### src/rtl/core_pkg.sv
// Shared types and constants for the core front end.
package core_pkg;

  typedef enum logic [1:0] {IDLE, FETCH, HOLD} fetch_state_t;

  localparam logic [31:0] NOP_INSTR = 32'h0000_0013;

  function automatic logic [31:0] word_align(input logic [31:0] a);
    return {a[31:2], 2'b00};
  endfunction

endpackage

### src/rtl/prefetch_fifo.sv
// Small prefetch FIFO with combinational head; flush wins over push/pop.
module prefetch_fifo #(
  parameter int DEPTH = 2,
  parameter int WIDTH = 64
) (
  input  logic                     clk_i,
  input  logic                     rst_n_i,
  input  logic                     push,
  input  logic                     pop,
  input  logic                     flush,
  input  logic [WIDTH-1:0]         push_data,
  output logic [WIDTH-1:0]         head_data,
  output logic                     full,
  output logic                     empty,
  output logic [$clog2(DEPTH):0]   count
);

  localparam int PW = $clog2(DEPTH);
  localparam int CW = PW + 1;

  logic [WIDTH-1:0] mem [DEPTH];
  logic [PW-1:0]    wr_ptr;
  logic [PW-1:0]    rd_ptr;
  logic [CW-1:0]    cnt;
  logic             do_push;
  logic             do_pop;

  assign do_push   = push && !flush;
  assign do_pop    = pop && (cnt != '0) && !flush;
  assign empty     = (cnt == '0);
  assign full      = (cnt == CW'(DEPTH));
  assign count     = cnt;
  assign head_data = mem[rd_ptr];

  always_ff @(posedge clk_i or negedge rst_n_i) begin
    if (!rst_n_i) begin
      wr_ptr <= '0;
      rd_ptr <= '0;
      cnt    <= '0;
    end else if (flush) begin
      wr_ptr <= '0;
      rd_ptr <= '0;
      cnt    <= '0;
    end else begin
      if (do_push) wr_ptr <= wr_ptr + 1'b1;
      if (do_pop)  rd_ptr <= rd_ptr + 1'b1;
      cnt <= cnt + CW'(do_push) - CW'(do_pop);
    end
  end

  // Storage needs no reset: entries are only visible once counted.
  always_ff @(posedge clk_i) begin
    if (do_push) mem[wr_ptr] <= push_data;
  end

endmodule

### src/rtl/if_stage.sv
// Instruction fetch stage: drives the instruction bus, buffers responses and
// presents {pc, instr, valid} to decode, redirecting on jumps and taken branches.
module if_stage #(
  parameter logic [31:0] BOOT_ADDR = 32'h0000_0000,
  parameter int          DEPTH     = 2
) (
  input  logic        clk_i,
  input  logic        rst_n_i,
  output logic        instr_req_o,
  output logic [31:0] instr_addr_o,
  input  logic        instr_gnt_i,
  input  logic        instr_rvalid_i,
  input  logic [31:0] instr_rdata_i,
  output logic [31:0] pc_if_o,
  output logic [31:0] instr_if_o,
  output logic        valid_if_o,
  input  logic        stall_if_i,
  input  logic        jump_id_i,
  input  logic [31:0] jump_target_id_i,
  input  logic        branch_taken_ex_i,
  input  logic [31:0] branch_target_ex_i
);
  import core_pkg::*;

  localparam int CW = $clog2(DEPTH) + 1;
  localparam int UW = CW + 1;

  fetch_state_t  state, state_next;
  logic [31:0]   addr, addr_next;
  logic [31:0]   saved_target, saved_target_next;
  logic [31:0]   rsp_pc;
  logic [CW-1:0] in_flight, discard, fifo_count;
  logic [UW-1:0] used;
  logic          credit_ok;
  logic          redirect, granted, rsp, push, pop;
  logic          fifo_empty, fifo_full;
  logic [31:0]   target;
  logic [63:0]   head;

  assign redirect     = jump_id_i || branch_taken_ex_i;
  assign target       = word_align(branch_taken_ex_i ? branch_target_ex_i : jump_target_id_i);
  assign valid_if_o   = !fifo_empty;
  assign pop          = valid_if_o && !stall_if_i && !redirect;
  // Responses with nothing outstanding (e.g. leftovers from before reset) are ignored.
  assign rsp          = instr_rvalid_i && (in_flight != '0);
  assign push         = rsp && (discard == '0) && !redirect && (!fifo_full || pop);
  assign granted      = instr_req_o && instr_gnt_i;
  assign instr_addr_o = addr;
  assign pc_if_o      = fifo_empty ? 32'h0 : head[63:32];
  assign instr_if_o   = fifo_empty ? NOP_INSTR : head[31:0];

  // The word leaving the FIFO this cycle frees its slot, keeping a
  // single-cycle memory streaming at one word per cycle.
  assign used      = UW'(in_flight) + UW'(fifo_count) - UW'(pop);
  assign credit_ok = (used < UW'(DEPTH));

  always_comb begin
    state_next        = state;
    addr_next         = addr;
    saved_target_next = saved_target;
    instr_req_o       = 1'b0;
    unique case (state)
      IDLE: begin
        state_next = FETCH;
        if (redirect) addr_next = target;
      end
      FETCH: begin
        instr_req_o = credit_ok;
        if (redirect && credit_ok && !instr_gnt_i) begin
          state_next        = HOLD;
          saved_target_next = target;
        end else if (redirect) begin
          addr_next = target;
        end else if (credit_ok && instr_gnt_i) begin
          addr_next = addr + 32'd4;
        end
      end
      HOLD: begin
        // An un-granted request must stay on the bus unchanged.
        instr_req_o = 1'b1;
        if (redirect) saved_target_next = target;
        if (instr_gnt_i) begin
          state_next = FETCH;
          addr_next  = redirect ? target : saved_target;
        end
      end
      default: state_next = IDLE;
    endcase
  end

  always_ff @(posedge clk_i or negedge rst_n_i) begin
    if (!rst_n_i) begin
      state        <= IDLE;
      addr         <= BOOT_ADDR;
      saved_target <= BOOT_ADDR;
      rsp_pc       <= BOOT_ADDR;
      in_flight    <= '0;
      discard      <= '0;
    end else begin
      state        <= state_next;
      addr         <= addr_next;
      saved_target <= saved_target_next;
      in_flight    <= in_flight + CW'(granted) - CW'(rsp);
      if (redirect) begin
        rsp_pc  <= target;
        discard <= in_flight + CW'(granted) - CW'(rsp);
      end else begin
        if (push) rsp_pc <= rsp_pc + 32'd4;
        // The request held across a redirect returns stale data.
        discard <= discard + CW'(state == HOLD && instr_gnt_i)
                           - CW'(rsp && (discard != '0));
      end
    end
  end

  prefetch_fifo #(.DEPTH(DEPTH), .WIDTH(64)) u_fifo (
    .clk_i     (clk_i),
    .rst_n_i   (rst_n_i),
    .push      (push),
    .pop       (pop),
    .flush     (redirect),
    .push_data ({rsp_pc, instr_rdata_i}),
    .head_data (head),
    .full      (fifo_full),
    .empty     (fifo_empty),
    .count     (fifo_count)
  );

endmodule
### config.mk
export PLATFORM = ihp-sg13g2
export DESIGN_NAME = if_stage
export DESIGN_NICKNAME = d
export VERILOG_FILES = /design/src/rtl/core_pkg.sv /design/src/rtl/prefetch_fifo.sv /design/src/rtl/if_stage.sv
export SDC_FILE = /design/constraint.sdc
export NUM_CORES = 1
export LEC_CHECK = 0
export BUFFER_PORTS_ARGS = -buffer_cell sg13g2_buf_4
export CAP_MARGIN = 0
export CORE_ASPECT_RATIO = 0.7
export CORE_UTILIZATION = 50
export DETAILED_ROUTE_END_ITERATION = 10
export GPL_ROUTABILITY_DRIVEN = 0
export PLACE_DENSITY = 0.87
export SYNTH_ARGS = -nofsm -noshare
export SYNTH_HDL_FRONTEND = slang
export SYNTH_SLANG_ARGS = --single-unit
### constraint.sdc
create_clock -name clk_i -period 1.4 [get_ports clk_i]
set_input_delay 0.07 -clock clk_i [delete_from_list [all_inputs] [get_ports clk_i]]
set_output_delay 0.07 -clock clk_i [all_outputs]
set_load 0.02 [all_outputs]
**Word level (Yosys, flattened, before mapping)**

Memory sizes are Yosys's and may differ from the RTL's.
Index checks and enable logic that the tools add are counted.

- Flip-flop bits (word level): 106
- Bits in writable memories: 128
- Input port bits: 103
- Output and inout port bits: 98
- Word-level logic and storage cells: 93
- Memories kept: 1

- $add $sub $neg: 12
- Magnitude comparators: 1
- Eq/ne operators: 8
- Multiplexer cells: 26
- Reductions and logical operators: 36

Memories:

| memory | depth | bits a word | read ports | clocked after Yosys merged registers in | write ports | RTL line | text |
|---|---|---|---|---|---|---|---|
| u_fifo.mem | 2 | 64 | 1 | 0 | 1 | prefetch_fifo.sv:21 | `logic [WIDTH-1:0] mem [DEPTH];` |

Operator list:

| kind | number |
|---|---|
| $mux 32 | 12 |
| $pmux 32 s3 | 1 |
| $add 32x3->32 const B | 2 |
| $pmux 32 s2 | 1 |
| $logic_and 1x1->1 | 15 |
| $reduce_bool 2->1 | 7 |
| $mux 2 | 4 |
| $ne 2x2->1 const B | 4 |
| $add 2x1->2 | 3 |
| $logic_not 2->1 | 3 |
| $mux 1 | 6 |
| $pmux 2 s3 | 1 |
| $sub 2x1->2 | 3 |
| $logic_not 1->1 | 5 |
| $reduce_and 5->1 | 1 |
| $eq 2x2->1 const B | 2 |
| $reduce_and 2->1 | 2 |
| $add 2x2->3 | 1 |
| $lt 3x2->1 const B | 1 |
| $ne 3x3->1 const B | 1 |
| $reduce_bool 3->1 | 1 |
| $sub 3x1->3 | 1 |
| $add 1x1->1 const B | 2 |
| $eq 2x1->1 const B | 1 |
| other kinds (2) | 3 |

**Depth between registers and ports, before layout**

Gate-level depths: netlist (run 1).

- Word-level depth: 11
- Depth in mapped cells: 11
- Mapped depth without buffers: 6

**Hierarchy**

Synthesis (run 1) repeated with hierarchy kept, for this count alone.

- Cell total of the unflattened synthesis: 1260
- Area total of the unflattened synthesis: 23830.7 um2

Modules (own cells, without submodules):

| module | times used | cells an instance | area an instance (um2) | sequential area each (um2) |
|---|---|---|---|---|
| if_stage | 1 | 895 | 13025.9 | 4898.9 |
| prefetch_fifo | 1 | 365 | 10804.8 | 6466.5 |

**Worst setup path before layout (run 1)**

No wires, ideal clock.

- Path type: reg2reg
- From: register rsp_pc[2]
- To: register rsp_pc[28]
- Setup time: 0.119 ns
- Arrival time: 1.330 ns
- Data required time: 1.281 ns
- Path slack: -0.049 ns
- Cell stages (with the launch flop): 12
- Buffers on the path: 5
- Clock period less this slack: 1.449 ns
- Cell sequence: dfrbpq_1 buf_8 and3_1 buf_4 and4_1 buf_2 nand4_1 buf_4 or3_1 buf_4 a21o_1 a21o_1

- Longest elaborated chain between the ends: 3

Ends and longest elaborated chain:

| item | RTL line | text |
|---|---|---|
| from (decl) | if_stage.sv:31 | `logic [31:0] rsp_pc;` |
| from (signal assigned) | if_stage.sv:105 | `rsp_pc <= target;` |
| from (signal assigned) | if_stage.sv:108 | `if (push) rsp_pc <= rsp_pc + 32'd4;` |
| $add 32x3->32 | if_stage.sv:108 |  |
| $mux 32 | if_stage.sv:108 |  |
| $mux 32 | if_stage.sv:104 | `if (redirect) begin` |

No other way between the ends. The select of a mux whose other input is x is not followed.
A chain may end at the register's enable or synchronous reset.

**Final worst setup path (run 1)**

- From: register u_fifo.cnt[0] (netlist: u_fifo.count[0])
- To: register saved_target[5]

- Longest elaborated chain between the ends: 10
- Elaborated cells between the ends (all ways): 11
- Those cells by class: 2 x add/sub; 1 x order compare; 1 x eq/ne; 7 x reduce/logical

Ends and longest elaborated chain:

| item | RTL line | text |
|---|---|---|
| from (decl) | prefetch_fifo.sv:24 | `logic [CW-1:0] cnt;` |
| from (signal assigned) | prefetch_fifo.sv:47 | `cnt <= cnt + CW'(do_push) - CW'(do_pop);` |
| $logic_not 2->1 | prefetch_fifo.sv:30 | `assign empty = (cnt == '0);` |
| $logic_not 1->1 | if_stage.sv:42 | `assign valid_if_o = !fifo_empty;` |
| $logic_and 1x1->1 (2 in series) | if_stage.sv:43 | `assign pop = valid_if_o && !stall_if_i && !redirect;` |
| $sub 3x1->3 * | if_stage.sv:54 | `assign used = UW'(in_flight) + UW'(fifo_count) - UW'(pop);` |
| $lt 3x2->1 * | if_stage.sv:55 | `assign credit_ok = (used < UW'(DEPTH));` |
| $logic_and 1x1->1 * (2 in series) | if_stage.sv:69 | `if (redirect && credit_ok && !instr_gnt_i) begin` |
| $ne 2x2->1 (no source line) * | -- |  |
| $reduce_and 2->1 (no source line) * | -- |  |
| to (signal assigned) | if_stage.sv:102 | `saved_target <= saved_target_next;` |
| to (decl) | if_stage.sv:30 | `logic [31:0] saved_target, saved_target_next;` |

Every way passes the cells marked *; elsewhere a longest branch is shown, timed or not.

==> flow_metrics.tcl, run 1 <==
set metrics [dict create \
    placed_cells 1755 \
    worst_pin_slew_ns 0.299 \
    syn2layout_area_growth_pct 35.5 \
    ys_seq_area_frac 0.491 \
    drt_pre_antenna_iters 5 \
    rows 46 \
    tns_ns -2.93 \
    r2r_slack_ns -0.09 \
    drv_fanout 0 \
    final_nets 1966 \
    wl_um 58900 \
    wl_metal2_um 30000 \
    grt_overflow 0 \
    vias 11900 \
    clk_latency_ns 0.29 \
    tapCellCount 0 \
    fmax_ghz 0.669 \
    end_kind "flop" \
    die_w_um 290 \
    critPathArrivalTime_ns 1.66 \
    track_usage 0.117 \
    start_util 0.514 \
    outcome "finished, violations left" \
    maxSlewHeadroom 0.881 \
    critPathRequiredTime_ns 1.57 \
    wl_per_cell_um 31.6 \
    fin_skew_ns 0.0104 \
    grt_pass1_wl_um 84800 \
    min_period_ns 1.49 \
    die_area_um2 61900 \
    drive_gt1_frac 0.214 \
    max_cap_viol_count 0 \
    seqPwrFrac 0.495 \
    drv_slew 0 \
    power_leakage_nw 1140 \
    fin_cells 1865 \
    pwr-share-comb 0.283 \
    yosysTopAreaCell "dfrbpq_1" \
    final.fill_count 1795 \
    ff2ff_path_depth 10 \
    critPathLaunchType "flop" \
    htreeDepth 3 \
    violations "setup timing" \
    r2r-end "saved_target[5]" \
    crit_start "u_fifo.count[0]" \
    hpwl_um 42200 \
    numPortBuffers 194 \
    placed_area_um2 27600 \
    numCtsBuffers 38 \
    drc 0 \
    cts_sinks 228 \
    die_y_um 213 \
    vdd_ir_drop_max_uv 43600 \
    dr_wl_metal3_um 25300 \
    synth_cells 1304 \
    power_density_nw_per_um2 850 \
    core_area_um2 44200 \
    hold_class "in2reg" \
    clock-root-buffer "buf_8" \
    antenna_cells 0 \
    synth_cell_types 35 \
    cp_max_fo 8 \
    crit_end "saved_target[5]" \
    worst_r2r_startpoint "u_fifo.count[0]" \
    grt_max_degree 9 \
    clkPwrFrac 0.222 \
    path_clk_slew_ns 0.03 \
    design_area_um2 30800 \
    hold_viol 0 \
    synthFlopType "dfrbpq_1" \
    ant_nets 0 \
    period_share 1.07 \
    antenna_found_initial 0 \
    path_class "reg2reg" \
    synthTopCellsByArea "dfrbpq_1 (49%), mux2_1 (16%), nand2_1 (4.5%), a21oi_1 (4.1%), o21ai_1 (3.9%)" \
    avgSynthCellArea_um2 17.4 \
    setup_ws_ns -0.0939 \
    p_int_mw 19.6 \
    grt_pass1_vias 11700 \
    clock_path_buffers 3 \
    num_io_pins 201 \
    first_iter_violations 970 \
    whs_ns 0.106 \
    maxUsedRoutingLayer "Metal5" \
    ys_ff_latch 228 \
    synth_common_cells "dfrbpq_1 (228), mux2_1 (199), nand2_1 (140)" \
    yosysTopAreaCellShare 0.491 \
    metal4WireLength_um 3500 \
    netSwitchingPower_mw 6.55 \
    synth.most_common_cell "dfrbpq_1" \
    p_sw_frac 0.250 \
    dp_slack_ns -0.0257 \
    setup_viol 59 \
    ys_warn_count 1 \
    via_per_inst 6.38 \
    rsz0062_at_grt "yes" \
    syn_area_um2 22700 \
    tritoncts "done" \
]
## power by group through the flow
stage / Combinational (mW) / Sequential (mW) / Clock (mW)
finish: 7.41 / 13.0 / 5.81
global route: 7.83 / 13.1 / 6.03
CTS: 6.30 / 12.9 / 5.80
detailed placement: 6.10 / 12.9 / 0
global placement: 5.88 / 12.8 / 0
floorplan: 3.74 / 12.9 / 0
## area by class of cell
cell class,instances,area [um^2],area share
clock buffer,41,1660,0.0540
clock inverter,1,10.9,0.000353
inverter,37,201,0.00654
multi-input combinational,912,10500,0.340
sequential,228,11200,0.363
tie,126,914,0.0297
timing repair buffer,520,6350,0.206
## worst min path at each step
stage | start | to | slack [ns] | cells past startpoint
6_report | instr_rvalid_i | in_flight[1] | 0.11 | 4
2_1_floorplan | rst_n_i | discard[0] | 0.17 | 0
3_3_place_gp | instr_gnt_i | state[1] | 0.24 | 2
4_1_cts | instr_rvalid_i | in_flight[1] | 0.06 | 4
5_1_grt | jump_target_id_i[29] | saved_target[29] | 0.09 | 3
3_5_place_dp | instr_gnt_i | state[1] | 0.23 | 2
## flip-flops by register name (all words and copies together), names as in the netlist
name / cells
instr_addr_o: 32
in_flight: 2
state: 2
saved_target: 32
u_fifo.rd_ptr: 1
u_fifo.wr_ptr: 1
rsp_pc: 30
u_fifo.count: 2
discard: 2
u_fifo.mem: 124
## cell usage in the layout, fill, tap and decap left out, types with 23 or more instances in the layout
cell           netlist  final
a21oi_1            102     93
a221oi_1            26     26
buf_1               80    180
buf_16               0     37
buf_2               31     59
buf_4               12    219
buf_8                2     33
dfrbpq_1           228    220
dlygate4sd3_1        0     33
inv_1               37     37
mux2_1             199    199
nand2_1            140    138
nand2b_1            74     74
nand3_1             38     38
nor2_1              46     42
nor3_1              29     23
o21ai_1             99     99
tiehi                1    124
## routing by layer
metal   up-vias  track usage
Metal5        -            0
Metal4       18      0.00608
Metal3      624        0.184
Metal2     5527        0.289
Metal1     5730            -
## cells by family (layout without fill, tap and decap cells)
| family | Yosys count | count (layout) | synth area share |
|---|---|---|---|
| mux | 199 | 199 | 0.159 |
| compound gates | 266 | 266 | 0.117 |
| xor+xnor | 14 | 14 | 0.00894 |
| flops | 228 | 228 | 0.491 |
| other cells | 2 | 126 | 0.000638 |
| simple gates | 433 | 433 | 0.167 |
| buf+inv | 162 | 599 | 0.0565 |
## stage by stage
| step | utilization | total power, mW |
|---|---|---|
| floorplan | - | 16.6 |
| global placement | 0.624 | 18.7 |
| detailed placement | 0.624 | 19.0 |
| CTS | 0.675 | 25.0 |
| global route | 0.697 | 27.0 |
| finish | 0.697 | 26.2 |
## timing repair
item                                    CTS  global route
hold buffers                             33             0
endpoints found under the setup margin   44           240
resized for setup                        13           110
endpoints found under the hold margin    66             0
setup buffers                             1            34
pin swaps                                 3            47
## worst max-delay path, cell delays in order (launching register included)
cell      delay [ns]
dfrbpq_2        0.19
buf_8           0.08
o21ai_1         0.13
or2_2           0.15
buf_1           0.09
nand2_2         0.09
nor4_2          0.20
a21oi_2         0.09
buf_8           0.12
buf_16          0.09
mux2_1          0.14
No activity file was read; power rests on OpenSTA's default activity.
==> run 2, diff against run 1 <==
--- a/config.mk
+++ b/config.mk
@@ -5,6 +5,7 @@
 export SDC_FILE = /design/constraint.sdc
 export NUM_CORES = 1
 export LEC_CHECK = 0
+export ABC_AREA = 1
 export BUFFER_PORTS_ARGS = -buffer_cell sg13g2_buf_4
 export CAP_MARGIN = 0
 export CORE_ASPECT_RATIO = 0.7
==> flow_metrics.tcl, run 2 <==
set metrics [dict create \
    outcome "finished, violations left" \
    violations "setup timing" \
    setup_viol 143 \
    end_kind "flop" \
    via_per_inst 6.11 \
    critPathRequiredTime_ns 1.57 \
    syn_area_um2 21600 \
    grt_overflow 0 \
    track_usage 0.122 \
    synth.most_common_cell "nand2_1" \
    wl_per_cell_um 28.0 \
    ys_seq_area_frac 0.518 \
    ys_warn_count 1 \
    maxSlewHeadroom 0.873 \
    layout_common_cells "o21ai_1 (258), buf_1 (235), dfrbpq_1 (217)" \
    vdd_ir_drop_max_uv 21200 \
    min_period_ns 2.41 \
    clk_latency_ns 0.30 \
    hold_class "in2reg" \
    drt_pre_antenna_iters 5 \
    avgSynthCellArea_um2 14.4 \
    synth_cells 1499 \
    grt_max_degree 9 \
    clock_path_buffers 3 \
    fin_cells 2202 \
    placed_cells 2059 \
    whs_ns 0.0660 \
    synthFlopType "dfrbpq_1" \
    antenna_found_initial 0 \
    rsz0062_at_grt "yes" \
    power_leakage_nw 906 \
    cp_max_fo 4 \
    die_w_um 283 \
    yosysTopAreaCellShare 0.518 \
    tapCellCount 0 \
    clock-root-buffer "buf_8" \
    htreeDepth 3 \
    r2r_slack_ns -1.01 \
    drc 0 \
    final_common_cell "o21ai_1" \
    yosysTopAreaCell "dfrbpq_1" \
    synth_cell_types 30 \
    first_iter_violations 1190 \
    ant_nets 0 \
    synthTopCellsByArea "dfrbpq_1 (52%), o21ai_1 (11%), nand2_1 (9.1%), a21oi_1 (5.9%), inv_1 (5.7%)" \
    grt_pass1_vias 12600 \
    path_clk_slew_ns 0.03 \
    critPathLaunchType "flop" \
    largest_reg_flops 124 \
    power_density_nw_per_um2 827 \
    wl_um 61800 \
    final_nets 2303 \
    setup_ws_ns -1.01 \
    grt_pass1_wl_um 86000 \
    rows 45 \
    numCtsBuffers 38 \
    die_area_um2 59100 \
    vias 13500 \
    fmax_ghz 0.414 \
    syn2layout_area_growth_pct 56.1 \
    drv_slew 0 \
    worst_pin_slew_ns 0.317 \
    synth_common_cells "nand2_1 (269), o21ai_1 (258), dfrbpq_1 (228)" \
    start_util 0.512 \
    hpwl_um 40600 \
    ys_ff_latch 228 \
    path_class "reg2reg" \
    core_area_um2 42100 \
    cts_sinks 228 \
    drive_gt1_frac 0.267 \
    num_io_pins 201 \
    period_share 1.72 \
    fin_skew_ns 0.0200 \
    max_cap_viol_count 0 \
    tritoncts "done" \
    critPathArrivalTime_ns 2.58 \
    antenna_cells 0 \
    hold_viol 0 \
    regMostFlops "u_fifo.mem" \
    numPortBuffers 194 \
    die_y_um 209 \
    drv_fanout 0 \
]
## run 2: layer usage
metal   vias to the layer above  wire length, um  GRT usage
Metal5                        -               77          0
Metal4                       10             5430    0.00429
Metal3                      851            23500      0.175
Metal2                     6241            32700      0.327
Metal1                     6363                -          -
## run 2: path summary, 6_finish.rpt
kind,endpoint,start,depth (start not counted)
setup / recovery,rsp_pc[29],rsp_pc[3],17
hold / removal,state[0],instr_gnt_i,3
setup reg to reg,rsp_pc[29],rsp_pc[3],17
hold reg to reg,u_fifo.mem[1][29],u_fifo.mem[1][29],2
max in group asynchronous,rsp_pc[20],rst_n_i,4
min in group asynchronous,saved_target[26],rst_n_i,2
## run 2: layout make-up
| cell class | instances | area (um^2) |
|---|---|---|
| clock buffer | 41 | 1660 |
| multi-input combinational | 954 | 9140 |
| tie | 126 | 914 |
| sequential | 228 | 11200 |
| timing repair buffer | 626 | 9420 |
| inverter | 226 | 1310 |
| fill | 1441 | 8480 |
| clock inverter | 1 | 10.9 |
## run 2: power breakdown
part	internal, mW	total, mW	switching, mW
sequential	11.8	12.7	0.945
combinational	4.58	9.28	4.71
clock	3.79	5.82	2.03
## run 2: worst max-delay path: stages, from the launching register on
cell and delay, ns:
dfrbpq_2 0.19, nand2_2 0.05, nor3_2 0.09, nand4_1 0.17
nor3_2 0.13, nand4_1 0.19, nor3_2 0.14, nand4_1 0.22
nor3_2 0.17, nand3_1 0.16, nor3_2 0.12, nand3_1 0.20
nor2_2 0.13, buf_1 0.10, nand2_2 0.06, nand2_2 0.04
nand3_1 0.08, nand3_1 0.05
## run 2: logic make-up (layout without fill, tap and decap cells)
| logic type | count (synthesis) | in the layout | synth area share |
|---|---|---|---|
| muxes | 14 | 14 | 0.0118 |
| xor gates and xnor gates | 17 | 17 | 0.0114 |
| other | 2 | 126 | 0.000673 |
| buffers and inverters | 315 | 894 | 0.0877 |
| DFF | 228 | 228 | 0.518 |
| and+or+nand+nor | 478 | 478 | 0.176 |
| AOI/OAI and AO/OA | 445 | 445 | 0.194 |
## run 2: metrics by stage
step                worst slack (ns)  utilization  cell area [um^2]  total power [mW]  TNS (ns)
global placement              -0.746        0.666             28100              19.2    -39.10
detailed placement            -0.825        0.666             28100              19.6    -49.82
CTS                           -0.781        0.746             31400              26.6    -28.96
global route                   -1.18        0.799             33600              28.8    -66.48
floorplan                     -0.752            -             22900              16.6    -20.13
finish                         -1.01        0.799             33600              27.8    -47.29
## run 2: repair_timing
| action | CTS | global route |
|---|---|---|
| hold buffers | 33 | 0 |
| resized for setup | 108 | 236 |
| pin swaps | 30 | 61 |
| setup buffers | 63 | 50 |
| setup endpoints to repair | 271 | 289 |
| endpoints found under the hold margin | 66 | 0 |
==> run 3, diff against run 2 <==
--- a/config.mk
+++ b/config.mk
@@ -13,6 +13,7 @@
 export DETAILED_ROUTE_END_ITERATION = 10
 export GPL_ROUTABILITY_DRIVEN = 0
 export PLACE_DENSITY = 0.87
+export RECOVER_POWER = 100
 export SYNTH_ARGS = -nofsm -noshare
 export SYNTH_HDL_FRONTEND = slang
 export SYNTH_SLANG_ARGS = --single-unit
==> flow_metrics.tcl, run 3 (synthesis results as in run 2) <==
set metrics [dict create \
    outcome "finished, violations left" \
    violations "setup timing" \
    ant_nets 0 \
    seqPwrFrac 0.457 \
    critPathArrivalTime_ns 2.62 \
    die_w_um 283 \
    vdd_ir_drop_max_uv 21100 \
    final_nets 2303 \
    largest_reg_flops 124 \
    slowest_delay_ns 0.20 \
    power_density_nw_per_um2 827 \
    tapCellCount 0 \
    die_y_um 209 \
    clock-root-buffer "buf_8" \
    clkPwrFrac 0.210 \
    setup_ws_ns -1.04 \
    period_share 1.74 \
    cts_sinks 228 \
    critPathLaunchType "flop" \
    grt_pass1_wl_um 86000 \
    dp_slack_ns -0.825 \
    placed_area_um2 28100 \
    rows 45 \
    antenna_cells 0 \
    hpwl_um 40600 \
    power_leakage_nw 908 \
    p_int_mw 20.1 \
    regMostFlops "u_fifo.mem" \
    layout_common_cells "o21ai_1 (258), buf_1 (244), dfrbpq_1 (217)" \
    pwr-share-comb 0.333 \
    grt_overflow 0 \
    via_per_inst 6.11 \
    num_io_pins 201 \
    numPortBuffers 194 \
    final_common_cell "o21ai_1" \
    rsz0062_at_grt "yes" \
    clock_path_buffers 3 \
    htreeDepth 3 \
    core_area_um2 42100 \
    first_iter_violations 1110 \
    wl_um 61700 \
    critPathRequiredTime_ns 1.59 \
    syn2layout_area_growth_pct 55.8 \
    min_period_ns 2.44 \
    placed_cells 2059 \
    cp_max_fo 3 \
    path_class "reg2reg" \
    setup_viol 141 \
    start_util 0.512 \
    fmax_ghz 0.410 \
    design_area_um2 33600 \
    drv_fanout 0 \
    drv_slew 0 \
    grt_pass1_vias 12600 \
    worst_pin_slew_ns 0.311 \
    antenna_found_initial 0 \
    hold_viol 0 \
    wl_per_cell_um 28.0 \
    die_area_um2 59100 \
    finalPower_mw 27.8 \
    path_cells "nand2_2 -> nor3_2 -> nand4_1 -> nor3_2 -> nand4_1 -> buf_2 -> nor3_2 -> nand4_1 -> buf_2 -> nor3_2 -> nand4_1 -> buf_2 -> buf_4 -> nor2_2 -> nand2b_1 -> buf_1 -> nand3_1 -> nand3_1 -> nand3_1 -> nand2_1" \
    grt_max_degree 9 \
    tns_ns -48.02 \
    netSwitchingPower_mw 7.67 \
    end_kind "flop" \
    p_sw_frac 0.276 \
    numCtsBuffers 38 \
    tritoncts "done" \
    whs_ns 0.0628 \
    drive_gt1_frac 0.263 \
    drc 0 \
    cp_slowest_cell "nand4_1" \
    maxSlewHeadroom 0.876 \
    clk_latency_ns 0.30 \
    utilization 0.797 \
    fin_cells 2202 \
    fin_skew_ns 0.0187 \
    path_clk_slew_ns 0.03 \
    max_cap_viol_count 0 \
    vias 13500 \
    hold_class "in2reg" \
    drt_pre_antenna_iters 5 \
    track_usage 0.122 \
]
==> run 3: power groups by stage <==
stage	Combinational [mW]	Sequential [mW]	Clock (mW)
2_1_floorplan	3.89	12.7	0
3_3_place_gp	6.59	12.6	0
3_5_place_dp	6.90	12.7	0
4_1_cts	8.19	12.6	5.78
5_1_grt	9.87	12.8	6.06
6_report	9.25	12.7	5.82
==> run 3: layout make-up <==
cell class	count	area, um^2
clock inverters	1	10.9
multi-input cells	954	9140
fillers	1448	8530
inverters	226	1310
tie cells	126	914
flip-flops and latches	228	11200
repair buffers	626	9370
clock buffers	41	1660
==> run 3: final timing paths <==
| check | startpoint | end | slack [ns] | cells after the start |
|---|---|---|---|---|
| min reg2reg | u_fifo.mem[1][29] | u_fifo.mem[1][29] | 0.28 | 2 |
| min | instr_gnt_i | state[0] | 0.06 | 3 |
| max in group asynchronous | rst_n_i | rsp_pc[9] | 0.28 | 4 |
| max reg2reg | instr_addr_o[2] | instr_addr_o[28] | -1.04 | 20 |
| max | instr_addr_o[2] | instr_addr_o[28] | -1.04 | 20 |
| min in group asynchronous | rst_n_i | saved_target[22] | 0.58 | 2 |
==> run 3: critical path: cells and delay by family, from the launching register on <==
family / cells / cell delay (ns)
flops: 1 / 0.19
simple gates: 15 / 1.57
buf+inv: 5 / 0.56
==> run 3: per-layer routing <==
metal	up-vias	global-route usage	wire, um
Metal3	879	0.175	23500
Metal4	15	0.00429	5620
Metal2	6204	0.327	32500
Metal1	6359	-	-
Metal5	-	0	54
==> run 3: repair_timing <==
| action | CTS | global route |
|---|---|---|
| hold buffers | 33 | 0 |
| setup buffers | 63 | 50 |
| pin swaps | 30 | 61 |
| endpoints found under the hold margin | 66 | 0 |
| endpoints found under the setup margin | 271 | 289 |
| gates resized for setup | 108 | 236 |
